`src/rtl/key_event_decoder.sv`:
```
// Turns debounced key flag/level pairs into click, double-click,
// long-press and auto-repeat pulses. The repeat event is on auto_repeat.
module key_event_decoder #(
  parameter logic [25:0] LONG_CNT = 26'd49_999_999,
  parameter logic [25:0] DCLK_CNT = 26'd14_999_999,
  parameter logic [25:0] REP_CNT  = 26'd9_999_999
) (
  input  logic clk,
  input  logic rst_n,
  input  logic key_flag,
  input  logic key_state,
  output logic click,
  output logic dclick,
  output logic long_press,
  output logic auto_repeat,
  output logic busy
);

  typedef enum logic [2:0] {
    S_IDLE,
    S_PRESS1,
    S_LONG_HOLD,
    S_WAIT2,
    S_PRESS2
  } state_t;

  state_t      state;
  state_t      state_nxt;
  logic [25:0] cnt;
  logic [25:0] cnt_nxt;
  logic        click_nxt;
  logic        dclick_nxt;
  logic        long_nxt;
  logic        rep_nxt;
  logic        press;
  logic        rel;

  assign press = key_flag & ~key_state;
  assign rel   = key_flag &  key_state;

  // cnt_nxt defaults to 0, so every transition clears it
  always_comb begin
    state_nxt  = state;
    cnt_nxt    = '0;
    click_nxt  = 1'b0;
    dclick_nxt = 1'b0;
    long_nxt   = 1'b0;
    rep_nxt    = 1'b0;
    case (state)
      S_IDLE: begin
        if (press)
          state_nxt = S_PRESS1;
      end
      S_PRESS1: begin
        if (rel) begin
          state_nxt = S_WAIT2;
        end else if (cnt == LONG_CNT) begin
          long_nxt  = 1'b1;
          state_nxt = S_LONG_HOLD;
        end else begin
          cnt_nxt = cnt + 26'd1;
        end
      end
      S_LONG_HOLD: begin
        if (rel)
          state_nxt = S_IDLE;
        else if (cnt == REP_CNT)
          rep_nxt = 1'b1;
        else
          cnt_nxt = cnt + 26'd1;
      end
      S_WAIT2: begin
        if (press) begin
          state_nxt = S_PRESS2;
        end else if (cnt == DCLK_CNT) begin
          click_nxt = 1'b1;
          state_nxt = S_IDLE;
        end else begin
          cnt_nxt = cnt + 26'd1;
        end
      end
      S_PRESS2: begin
        if (rel) begin
          dclick_nxt = 1'b1;
          state_nxt  = S_IDLE;
        end
      end
      default: state_nxt = S_IDLE;
    endcase
  end

  always_ff @(posedge clk or negedge rst_n) begin
    if (!rst_n) begin
      state       <= S_IDLE;
      cnt         <= '0;
      click       <= 1'b0;
      dclick      <= 1'b0;
      long_press  <= 1'b0;
      auto_repeat <= 1'b0;
      busy        <= 1'b0;
    end else begin
      state       <= state_nxt;
      cnt         <= cnt_nxt;
      click       <= click_nxt;
      dclick      <= dclick_nxt;
      long_press  <= long_nxt;
      auto_repeat <= rep_nxt;
      busy        <= (state_nxt != S_IDLE);
    end
  end

endmodule

```
`config.mk`:
```
export PLATFORM = ihp-sg13g2
export DESIGN_NAME = key_event_decoder
export DESIGN_NICKNAME = d
export VERILOG_FILES = /design/src/rtl/key_event_decoder.sv
export SDC_FILE = /design/constraint.sdc
export NUM_CORES = 1
export LEC_CHECK = 0
export BUFFER_PORTS_ARGS = -buffer_cell sg13g2_buf_4
export CAP_MARGIN = 20
export CORE_MARGIN = 30
export CORE_UTILIZATION = 54
export DETAILED_ROUTE_END_ITERATION = 7
export PLACE_DENSITY = 0.77
export SLEW_MARGIN = 20
export SYNTH_ARGS = -nofsm -noshare
export SYNTH_HDL_FRONTEND = slang
export SYNTH_SLANG_ARGS = --single-unit
```
`constraint.sdc`:
```
create_clock -name clk -period 1.27 [get_ports clk]
set_clock_uncertainty 0.15 [all_clocks]
set_input_delay 0.254 -clock clk [delete_from_list [all_inputs] [get_ports clk]]
set_output_delay 0.254 -clock clk [all_outputs]
set_load 0.02 [all_outputs]
```
# --- Word level (Yosys, flattened, before mapping) ---
# Index checks and enable logic that the tools add are counted.
totals:
  reg_bits: 34
  output_inout_bits: 5
  input_bits: 4
  wordCells: 46
classes:
  mux: 25
  bitwise_logic: 3
  addsub: 1
  n_eq_ne: 7
  reduce_logical: 3
ops:
  columns: ["cell", "n"]
  rows:
  - ["$mux 26", 6]
  - ["$pmux 26 s3", 1]
  - ["$eq 26x24->1 const B", 2]
  - ["$add 26x1->26 const B", 1]
  - ["$eq 26x26->1 const B", 1]
  - ["$mux 3", 6]
  - ["$pmux 3 s4", 1]
  - ["$mux 1", 11]
  - ["$eq 3x2->1 const B", 2]
  - ["$eq 3x1->1 const B", 1]
  - ["$eq 3x3->1 const B", 1]
  - ["$logic_not 3->1", 1]
  - ["$reduce_bool 3->1", 1]
  - ["$and 1x1->1", 2]
  - ["$reduce_or 2->1", 1]
  - ["$not 1->1", 1]

# --- Depth between registers and ports, before layout ---
# Gate-level depths: netlist of the first run.
depth:
  depth_word: 5
  ltp_mapped: 7
  depth_no_buf: 5

# --- Worst setup path after synthesis of the first run ---
# No wires, ideal clock.
synth_timing:
  path_type: "reg-to-reg"
  startpoint: "reg cnt[0]"
  endpoint: "reg cnt[13]"
  path_buffers: 1
  t_required_ns: 0.991
  synth_period_minus_slack_ns: 1.408
  stages_incl_launch_ff: 7
  arrival_ns: 1.129
  setup_time_ns: 0.129
  path_slack_ns: -0.138
  path_cell_list: "dfrbpq_1 > nand4_1 > buf_4 > nor3_2 > nand4_1 > a221oi_1 > nor2_1"
synth_via:
  elab_chain_len: 4
  elab_cells_between_ends: 11
  cone_classes: "1 x add/sub; 3 x eq/ne; 7 x mux"
synth_lines:
  columns: ["element", "line", "source"]
  rows:
  - ["start, declared", "29", "logic [25:0] cnt;"]
  - ["start signal, assigned", "103", "cnt <= cnt_nxt;"]
  - ["$add 26x1->26 (tied with other cells)", "61, 70, 79", null]
  - ["$mux 26, on equally long branches", "75, 57, 67", null]
  - ["$mux 26, on equally long branches", "73, 55, 65", null]
  - ["$pmux 26 s3 (*)", "49", "case (state)"]
  - ["named net cnt_nxt[13]", "30", "logic [25:0] cnt_nxt;"]
# Mark *: on every way through the listed nets, which the timed path passes. The rest lies on a longest branch.

# --- Final worst setup path of the first run ---
layout_timing:
  startpoint: "reg cnt[17]"
  endpoint: "reg cnt[21]"
# Same word-level chain as after synthesis.

==> run summary, run 1 <==
The worst setup path is captured at a flip-flop. The largest driver fanout on the critical path was 4; the number of synthesis warnings was 1. In the global route stage, Metal4 resource usage came out at 0.6042%. Number of antenna violations at the first check in global routing: 0. Most utilized layer in the global route result: Metal2. The total of buffers placed on input and output ports is 8. The H-tree was split into 3 levels. The area growth from synthesis to layout is 37.34%. The cell count after synthesis came out at 207.

The share of cells above drive strength 1 came out at 31.95%. In the global route stage, Metal2 resource usage came out at 13.36%. The worst register-to-register path begins at cnt[17]. In this run the standard cell core region covers 0.005951 mm2. The tool flagged a number of max-cap violations equal to 0.

Dividing the detail-routed via count by the number of cells gives 6.342. The fraction of the mapped netlist area in compound gates was 7.111%. After clock tree synthesis, the clock-pin slew on the worst setup and hold paths is 0.04 ns. Counting flops and latches in the post-synthesis netlist gives 34. The number of clock buffers added by TritonCTS is 9. After layout, the minimum clock period comes to 1.456 ns. The tools report the endpoint of the lowest-slack register-to-register path as cnt[21]. The tools report the DRC violation total after the first TritonRoute iteration as 196.

The critical path start-end classification was flip-flop to flip-flop. For the standby leakage power, the log shows 113.9 nW. By area the synthesized netlist is led by dfrbpq_1 49%, xnor2_1 6.9%, nor2_1 6.5%. The run gives -0.1858 ns as the post-layout worst setup margin.

Critical path data required time: 1.23 ns. The tools report the total standard cell area after synthesis as 0.003368 mm2. The worst hold path belongs to the class input pin to async pin.

The filler cells instantiated in the layout total 236. The clock drives 34 sinks. The logs give 29 for the count of distinct cell types in the synthesized netlist and 686.9 MHz for the fmax. The logs give 7841 um for the total wire length after detailed routing and 0 for the total global routing overflow.

Of the total synthesized cell area, the portion taken by XOR and XNOR cells is 10.34%. dfrbpq_1 takes more of the synthesized area than any other cell. Of the synthesized area, sequential elements account for 49.46%. Averaged over all synthesized cells, the footprint is 16.27 um2. OpenSTA, run right after detailed placement, puts the worst setup slack at -0.2171 ns.

The count of final hold-check violations came out at 0. In this design, the critical path's most frequently occurring cell is buf_2. Setup violations remaining at the end of the flow were counted as 24. In the routed design, unresolved DRC markers number 0.

The run gives 0 as the number of slew-limit violations in the final report. Summed over its instances, the top area cell type makes up 49.46% of the synthesized netlist area. Routability-driven placement finished with a final weighted congestion of 0.4828.

Post-synth net total: 211. By area, the combinational part of the netlist is dominated by simple AND/OR/NAND/NOR gates. Detailed placement ended at an HPWL of 5201 um.

For the pin with the worst max-slew slack, the measured transition is 0.3011 ns. TritonCTS built the clock tree. No sink is reached through more buffers than the 2 on the longest clock path. In this run the register-to-register setup slack is -0.19 ns. For the Metal4 routed wirelength, the log shows 1091 um.

The worst pin sits at a relative slew slack of 87.99%. Across the VDD grid, the largest voltage drop is 5.950 mV. The number of nets in the finished design is 313. The post-synthesis share of cell area spent on and, or, nand and nor gates is 30.23%, and the data arrival time at the worst-slack endpoint is 1.42 ns.

The floorplan step defined a die boundary enclosing 0.01931 mm2. 0 antenna diodes ended up in the layout. The first detailed-routing pass ran for 4 iterations.

In this run, placement finished with an instance count of 281. The detail route stage leaves a number of antenna-violating nets equal to 0. The post-route Metal2 wirelength was 3818 um; the total number of tap cells was 0. The multi-input combinational cells in the finished layout cover a total of 0.001836 mm2.

Setup repair after global routing could not meet its margin everywhere. The storage element area is 0.001689 mm2, and the top-level I/O count is 9. Measured in cells, the most critical reg-to-reg path has a length of 7. Dividing the detail-routed wire length by the instance count gives 25.05 um. The tree is rooted in a buf_4.

After the flow finishes, the layout carries non-filler instances totaling 313. The standard-cell row count is 20, and the vias after detailed routing is 1,985. The die is 139.0 um wide. The signal on the critical path passes through nor4_2, and3_1, nand4_1, buf_2, a221oi_1, buf_2, nor2_2.

In this run the cell area measured after placement is 0.004010 mm2. In the global route stage, Metal3 resource usage came out at 7.740%. The peak per-stage delay on the critical path came out at 0.20 ns. The worst setup path is launched from a flip-flop. The global-route wire length before repair was 11,570 um; the total power was 2.704 mW. The number of global-route vias before repair came out at 1,899. In this run the vertical extent of the chip is 139.0 um. For this run, the total global-route usage over all layers was measured as 5.252%. In this run the power density over the cells is 584.6 mW/mm2. The starting density of the core was 56.59%. The flow ran to the end, but the final reports show violations.

The worst-case hold slack came out at 0.04725 ns. The mux share of post-synthesis cell area works out to 0%. Entering global routing, the biggest net connects 9 pins. After layout, the worst path uses 114.6% of the clock period. In the detailed route, the total length drawn on Metal3 is 2921 um. The slowest cell on the critical path is dfrbpq_2.

The final reports fail on negative setup slack. The clock latency of the later-clocked register in the worst-skew pair was 0.23 ns; the area of all placed cells without fillers was 0.004625 mm2. The max-fanout violation count was 0.
==> area by class of cell <==
cell class              instances  share of cell area (%)
multi-input cells             159                   39.70
flip-flops and latches         34                   36.52
repair buffers                 97                   19.30
clock buffers                   9                   2.825
inverters                       8                  0.9415
clock inverters                 6                  0.7062
==> state kept, by name, summed over array words and instances, names as in the netlist <==
signal / cells
state: 3
cnt: 26
click: 1
long_press: 1
auto_repeat: 1
dclick: 1
busy: 1
==> synth_stat cells <==
cell type  count
nand3b_1       2
nand2b_1       8
a22oi_1        1
buf_4          1
or4_1          1
a21oi_1       17
or2_1          2
xor2_1         8
nand2_1       14
nor3_2         1
nand3_1        9
a221oi_1       2
buf_2          1
and4_1         1
nand4_1       10
inv_1          8
nor2b_1        2
nor4_1         8
and3_1         2
nor2_1        30
and2_1         3
nand2_2        1
o21ai_1        5
buf_1          4
nor4_2         2
or3_1          2
nor3_1        12
dfrbpq_1      34
xnor2_1       16
==> stage by stage <==
| stage | setup TNS, ns | util, % |
|---|---|---|
| floorplan | -0.4593 | - |
| global placement | -1.662 | 67.38 |
| detailed placement | -3.677 | 67.38 |
| CTS | -1.352 | 74.12 |
| global route | -4.977 | 77.71 |
| finish | -2.899 | 77.71 |
==> per-layer routing <==
metal,vias to the layer above,part of all wire [%]
Metal3,160,37
Metal5,-,0.13
Metal4,6,14
Metal1,954,-
Metal2,865,49
==> worst max-delay path by stage <==
stage / startpoint / endpoint / slack [ns] / depth (start not counted)
after floorplan: cnt[3] / cnt[13] / -0.07 / 6
after global placement: cnt[24] / cnt[12] / -0.12 / 7
after detailed placement: cnt[24] / cnt[15] / -0.22 / 5
after CTS: cnt[17] / cnt[13] / -0.08 / 6
after global routing: cnt[19] / cnt[21] / -0.27 / 7
final: cnt[17] / cnt[21] / -0.19 / 7
==> what timing repair did <==
item	CTS	global route
pin swaps	21	20
setup buffers	12	11
hold buffers	0	0
resized for setup	29	36
setup endpoints to repair	25	32
==> power breakdown <==
| group | switching, mW | internal [mW] | total (mW) |
|---|---|---|---|
| sequential | 0.0495 | 1.57 | 1.62 |
| combinational | 0.350 | 0.208 | 0.558 |
| clock | 0.254 | 0.273 | 0.527 |
==> logic make-up after synthesis <==
kind of cell	after synthesis
AO/OA/AOI/OAI	25
XOR/XNOR	24
buffers and inverters	14
flip-flops	34
AND/OR/NAND/NOR	110
==> worst max-delay path: cells and delay by family (launching register included) <==
| family | cells | cell delay (ns) |
|---|---|---|
| buffers and inverters | 2 | 0.28 |
| and+or+nand+nor | 4 | 0.55 |
| DFF | 1 | 0.20 |
| AOI/OAI and AO/OA | 1 | 0.15 |
==> cell usage in the layout (no fill, tap or decap) <==
cell type and n:
a21oi_1 8, a21oi_2 9, a221oi_1 2, a22oi_1 1, and2_1 3, and3_1 2, and4_1 1, buf_1 61
buf_2 20, buf_4 21, buf_8 4, dfrbpq_1 21, dfrbpq_2 13, inv_1 14, nand2_1 11, nand2_2 4
nand2b_1 8, nand3_1 9, nand3b_1 2, nand4_1 10, nor2_1 19, nor2_2 11, nor2b_1 2, nor3_1 3
nor3_2 10, nor4_1 2, nor4_2 8, o21ai_1 5, or2_1 2, or3_1 2, or4_1 1, xnor2_1 16
xor2_1 8
(Power assumes the default switching activity.)
==> run 2: changes to the inputs <==
--- a/config.mk
+++ b/config.mk
@@ -10,7 +10,7 @@
 export CORE_MARGIN = 30
 export CORE_UTILIZATION = 54
 export DETAILED_ROUTE_END_ITERATION = 7
-export PLACE_DENSITY = 0.77
+export PLACE_DENSITY_LB_ADDON = 0.15
 export SLEW_MARGIN = 20
 export SYNTH_ARGS = -nofsm -noshare
 export SYNTH_HDL_FRONTEND = slang
==> run summary, run 2 (synthesized netlist as in run 1, its figures left out) <==
The flow ran to the end, but the final reports show violations. The final reports fail on negative setup slack. The detailed router finished its first iteration with 104 violations. For this run, the detailed router's first-pass iteration total came to 4. The share of the cycle needed by the critical path after routing works out to 109.8%. Setup repair after global routing could not meet its margin everywhere. The routed design could run at a clock period as short as 1.395 ns. In the routed design, unresolved DRC markers number 0. Counting cells, the worst reg-to-reg path comes to 8. Endpoint of the lowest-slack register-to-register path: cnt[21].

The core region is 0.005951 mm2. The filler cells instantiated in the layout total 271. Max-cap violations in this run came to 0. The path class of the tightest hold or removal check is input pin to async pin.

The total global routing overflow was 0; the number of slew-limit violations in the final report was 0. The count of final hold-check violations was 0; the cts-stage hold buffer count was 0. The vias after detailed routing was 1,874. Measured against its own limit, the worst slew margin works out to 89.77%. The largest driver fanout on the critical path is 4, and the number of nets in the finished design is 304. The flip-flop count of the largest register, all copies and words added was 26.

The total number of tap cells was 0. The critical path start-end classification is flip-flop to flip-flop. The fmax came out at 716.9 MHz. Leaving out fill and tap cells, the most frequent cells in the layout are 62 x buf_1, 28 x dfrbpq_1, 25 x nor2_1. The max-fanout violation count is 0.

The total power density per cell area was 603.7 mW/mm2. The number of antenna violations at the first check in global routing is 0, and the final cell count without fillers is 304. The die covers 0.01931 mm2. Summed over all cells, the static leakage comes to 119.5 nW. Placed wire-length estimate: 5184 um. TritonCTS built the clock tree. Clock-pin slew was measured on the worst setup and hold paths at 0.04 ns. More flip-flops sit in one register than any other, and that register is cnt. The total of buffers placed on input and output ports was 8; the critical path data required time was 1.23 ns. The total clock sinks came out at 34.

The storage element area was 0.001677 mm2. The tools report the global-route wire length before repair as 11,160 um. After detailed routing, the number of vias per cell comes to 6.164. After detailed routing, the total wire length is 6922 um. In this run the vertical extent of the chip is 139.0 um.

The H-tree generated during clock tree synthesis spans 3 levels. After detailed routing, the average wire length per cell comes to 22.77 um. The actual transition at the worst max-transition pin came out at 0.2565 ns. For this configuration, the core starts out at a cell density of 56.59%.

The pin count of the biggest net entering global routing was 9; the number of nets still failing antenna checks after routing was 0. The number of global-route vias before repair was 1,829. The worst register-to-register path begins at cnt[25]. Hold timing on the final database bottoms out at a slack of 0.09135 ns. IR analysis of the VDD net gives a maximum drop of 3.905 mV. The synthesis-to-finish area growth came out at 31.57%. Setup violations remaining at the end of the flow were counted as 25.

The flop-to-flop setup slack was -0.12 ns. The largest registers in the layout are cnt: 26 flops, state: 3 flops. The library cell used most frequently in the layout, excluding fill and tap cells, is buf_1.

Die span in x: 139.0 um. Startpoint type of the worst setup path: a flip-flop. Global routing consumed, over all layers together, 5.104% of the routing resources. In this run the clock root is driven by a buf_4. The standard-cell row count was 20; the instance count after placement with tap cells included was 279. The number of antenna diodes in the final layout is 0.

The run gives 0.001749 mm2 as the combined area of the multi-input logic cells. STA classifies the critical path endpoint as a flip-flop. In this run, CTS created clock tree buffers numbering 9. The buffer levels on the longest clock path came out at 2. The later pin in the worst-skew pair is clocked with a latency of 0.23 ns. Cells with a size suffix above 1 make up 22.37% of the layout. The congestion estimate from routability-driven global placement came to 0.4821.

For the worst setup path, the data arrival time is 1.36 ns. The logs give -0.1250 ns for the post-layout worst setup margin and 9 for the top-level I/O count.
-- run 2: per-layer routing --
| metal | global-route usage (%) | part of all wire, % | vias to the layer above | wire [um] |
|---|---|---|---|---|
| Metal5 | 0 | 0 | - | 0 |
| Metal4 | 0.04648 | 4.4 | 0 | 303 |
| Metal3 | 7.921 | 41 | 74 | 2862 |
| Metal2 | 13.01 | 54 | 861 | 3756 |
| Metal1 | - | - | 939 | - |
-- run 2: cell type report --
type | count | area share, %
clock inverter | 6 | 0.7371
inverter | 8 | 0.9828
multi-input combinational | 159 | 39.48
clock buffer | 9 | 2.948
sequential | 34 | 37.84
timing repair buffer | 88 | 18.02
-- run 2: through the flow --
stage                     setup TNS (ns)  total power, mW  setup WS [ns]  area (um2)  utilization [%]
after floorplan                  -0.4593            1.861       -0.07387        3380                -
after global placement            -1.666            2.089        -0.1611        3997            67.16
after detailed placement          -1.654            2.118        -0.1453        3997            67.16
after CTS                         -1.712            2.666        -0.1077        4371            73.45
after global routing              -4.726            2.805        -0.2258        4431            74.45
final                             -2.356            2.675        -0.1250        4431            74.45
-- run 2: what timing repair did --
| item | CTS | global route |
|---|---|---|
| resized for setup | 28 | 7 |
| setup buffers | 6 | 4 |
| setup endpoints to repair | 21 | 32 |
| pin swaps | 23 | 10 |
-- run 2: where the power goes --
part           internal, mW  switching, mW
registers              1.56         0.0406
logic                 0.219          0.322
clock network         0.273          0.259
-- run 2: how the worst max path moves through the flow --
stage | startpoint | endpoint | slack, ns | depth (start not counted)
3_3_place_gp | cnt[7] | cnt[25] | -0.16 | 7
5_1_grt | cnt[3] | cnt[21] | -0.23 | 8
3_5_place_dp | cnt[3] | cnt[25] | -0.15 | 7
6_report | cnt[25] | cnt[21] | -0.12 | 8
2_1_floorplan | cnt[3] | cnt[13] | -0.07 | 6
4_1_cts | cnt[0] | cnt[21] | -0.11 | 8
-- run 2: worst max-delay path, cell delays in order (launching register included) --
cell and delay, ns:
dfrbpq_1 0.20, buf_1 0.11, nand2_1 0.08, nor4_2 0.13, nand4_1 0.18, buf_2 0.13
a221oi_1 0.13, buf_2 0.13, nor2_1 0.04
==> run 3: changes to the inputs <==
--- a/config.mk
+++ b/config.mk
@@ -11,6 +11,7 @@
 export CORE_UTILIZATION = 54
 export DETAILED_ROUTE_END_ITERATION = 7
 export PLACE_DENSITY_LB_ADDON = 0.15
+export SKIP_CTS_REPAIR_TIMING = 1
 export SLEW_MARGIN = 20
 export SYNTH_ARGS = -nofsm -noshare
 export SYNTH_HDL_FRONTEND = slang
==> run summary, run 3 (synthesized netlist as in run 1, its figures left out) <==
The flow ran to the end, but the final reports show violations. The checks that failed: negative setup slack. In this run switching power makes up 23.93% of total power. In the final design database the tool counted 309 nets. The pin count of the biggest net entering global routing is 9. The critical path is of the flip-flop to flip-flop type. On the final layout, the worst hold slack is 0.08945 ns. For this run, the slowest stage of the critical path takes 0.19 ns. The worst register-to-register path begins at cnt[3]. Once placement finished, the instance area stood at 0.003997 mm2. The tools report the worst setup timing slack at the placement stage as -0.1453 ns.

The top-level I/O count is 9. By instance count, the cell type seen most on the critical path is nand4_1. After legalization and detailed placement, the total HPWL measured 5184 um. Worst slew slack as a fraction of its limit: 85.01%. The clock network is responsible for 19.8% of the overall power.

The post-route netlist has 25.89% of its cells at a drive strength greater than 1. The clock reaches the later pin of the worst-skew pair after 0.23 ns. Global routing used 4.777% of the available tracks. The tools report the post-layout worst setup margin as -0.1621 ns. Detailed routing placed a total of 416 um of wire on Metal4.

The die is 139.0 um tall. After layout, the worst path uses 112.8% of the clock period. The tools report the total wire length after detailed routing as 7243 um. Port buffering added 8 buffers.

The number of global-route vias before repair is 1,775, and the total of max-cap violations is 0. The final cell count without fillers is 309. The DRC violation total after the first TritonRoute iteration was 109; the routed length on Metal3 was 2899 um.

During tapcell insertion the tool placed 0 well taps. Total global routing overflow: 0. The total power density per cell area came out at 599.5 mW/mm2. Per report_power, the sequential group accounts for 59.3% of the total. The number of slew-limit violations in the final report is 0.

The largest driver fanout on the critical path works out to 6. In this run the power spent charging and discharging nets is 646.4 uW. CTS saw 34 sinks. The tools report the library cell used as clock root buffer as buf_4. The die is 139.0 um wide. The tools report the worst IR drop on VDD as 5.563 mV. The number of remaining DRC errors came out at 0.

The slowest stage of the critical path belongs to the cell dfrbpq_1. Data arrival time at the worst-slack endpoint: 1.39 ns. The fmax was 698.3 MHz. After clock tree synthesis, the clock-pin slew on the worst setup and hold paths is 0.04 ns.

The tools report the max-fanout violation count as 0. Setup repair after global routing could not meet its margin everywhere. The most critical setup path has its startpoint at cnt[3]. The number of nets still failing antenna checks after routing was 0. The first global-routing pass estimated 10,480 um of wire.

At the worst endpoint, the required time is 1.23 ns. The run gives 0 as the number of antenna violations at the first check in global routing. After detailed routing, the average wire length per cell comes to 23.44 um. In this run the static leakage power is 115.2 nW.

The tools report the count of final hold-check violations as 0. Synthesis-to-finish area growth: 33.78%. TritonCTS built the clock tree.

The finished cells cover 0.004505 mm2. The tools report the post-route Metal2 wirelength as 3928 um. The largest registers in the layout are cnt: 26 flops, state: 3 flops. The setup check on the worst reg-to-reg path leaves a slack of -0.16 ns.

The clock period minus worst slack works out to 1.432 ns. The run gives 0.005951 mm2 as the area of the core. The worst hold path belongs to the class input pin to async pin.

For the final standard cell utilization of the core, the log shows 75.70%. The deepest level of the CTS H-tree came out at 3. The library cell used most frequently in the layout, excluding fill and tap cells, is buf_1.

Once the floorplan was initialized, standard cells occupied 56.59% of the core. Top register by number of flip-flops: cnt. The internal portion of the total power is 2.054 mW. The run gives 4 as the length of the first detailed-routing pass in iterations. Row generation in the floorplan step produced 20 rows.

Walking the worst path, the cells encountered are nand4_1, buf_4, buf_1, nor2_2, nand4_1, buf_2, a22oi_1, a21oi_1. Leaving out fill and tap cells, the most frequent cells in the layout are 66 x buf_1, 25 x dfrbpq_1, 22 x nor2_1. Across all layers, the routed design uses 1,942 vias.

The worst setup path is captured at a flip-flop. The instance count after placement with tap cells included came out at 279. The repair_antennas step left the layout with diodes totalling 0. Setup violations remaining at the end of the flow were counted as 24. The mean number of vias per cell works out to 6.285. The die area came out at 0.01931 mm2.

At the end of routability-driven placement, the weighted congestion stood at 0.4821. The number of clock buffers inserted by TritonCTS was 9; the actual transition at the worst max-transition pin was 0.3759 ns. The run gives 20.8% as the combinational cell fraction of total power. The startpoint type of the worst setup path is a flip-flop. The register with the most flip-flops in the layout has 26 of them. The buffer levels on the longest clock path came out at 2.
## run 3: worst max-delay path, delay by kind of cell, from the launching register on
kind,cells,cell delay (ns)
AO/OA/AOI/OAI,2,0.26
flip-flops,1,0.19
buffers and inverters,3,0.34
AND/OR/NAND/NOR,3,0.38
## run 3: routing by layer
metal   share of wire (%)  global-route usage [%]  vias up
Metal5                  0                       0        -
Metal4                5.7                 0.04648        0
Metal3                 40                   7.685       83
Metal2                 54                   11.83      905
Metal1                  -                       -      954
## run 3: final timing paths
kind                            end  cells after the start
setup / recovery            cnt[15]                      8
hold / removal              cnt[12]                      1
setup reg to reg            cnt[15]                      8
hold reg to reg            state[0]                      1
max in group asynchronous   cnt[10]                      2
min in group clk             dclick                      3
## run 3: per-stage QoR
stage          power, mW  TNS (ns)
3_3_place_gp       2.089    -1.666
5_1_grt            2.824    -4.408
4_1_cts            2.649    -1.984
2_1_floorplan      1.861   -0.4593
6_report           2.701    -2.681
3_5_place_dp       2.118    -1.654
## run 3: power groups by stage
stage                     clock network (mW)  registers, mW  logic, mW
after floorplan                            0           1.62      0.246
after global placement                     0           1.61      0.477
after detailed placement                   0           1.62      0.502
after CTS                              0.547           1.60      0.503
after global routing                   0.601           1.61      0.613
final                                  0.536           1.60      0.562
## run 3: area by class of cell
type / instances / area [um2]
multi-input cells: 159 / 1794
flip-flops and latches: 34 / 1682
fillers: 270 / 1446
repair buffers: 93 / 821.9
clock buffers: 9 / 130.6
inverters: 8 / 43.55
clock inverters: 6 / 32.66
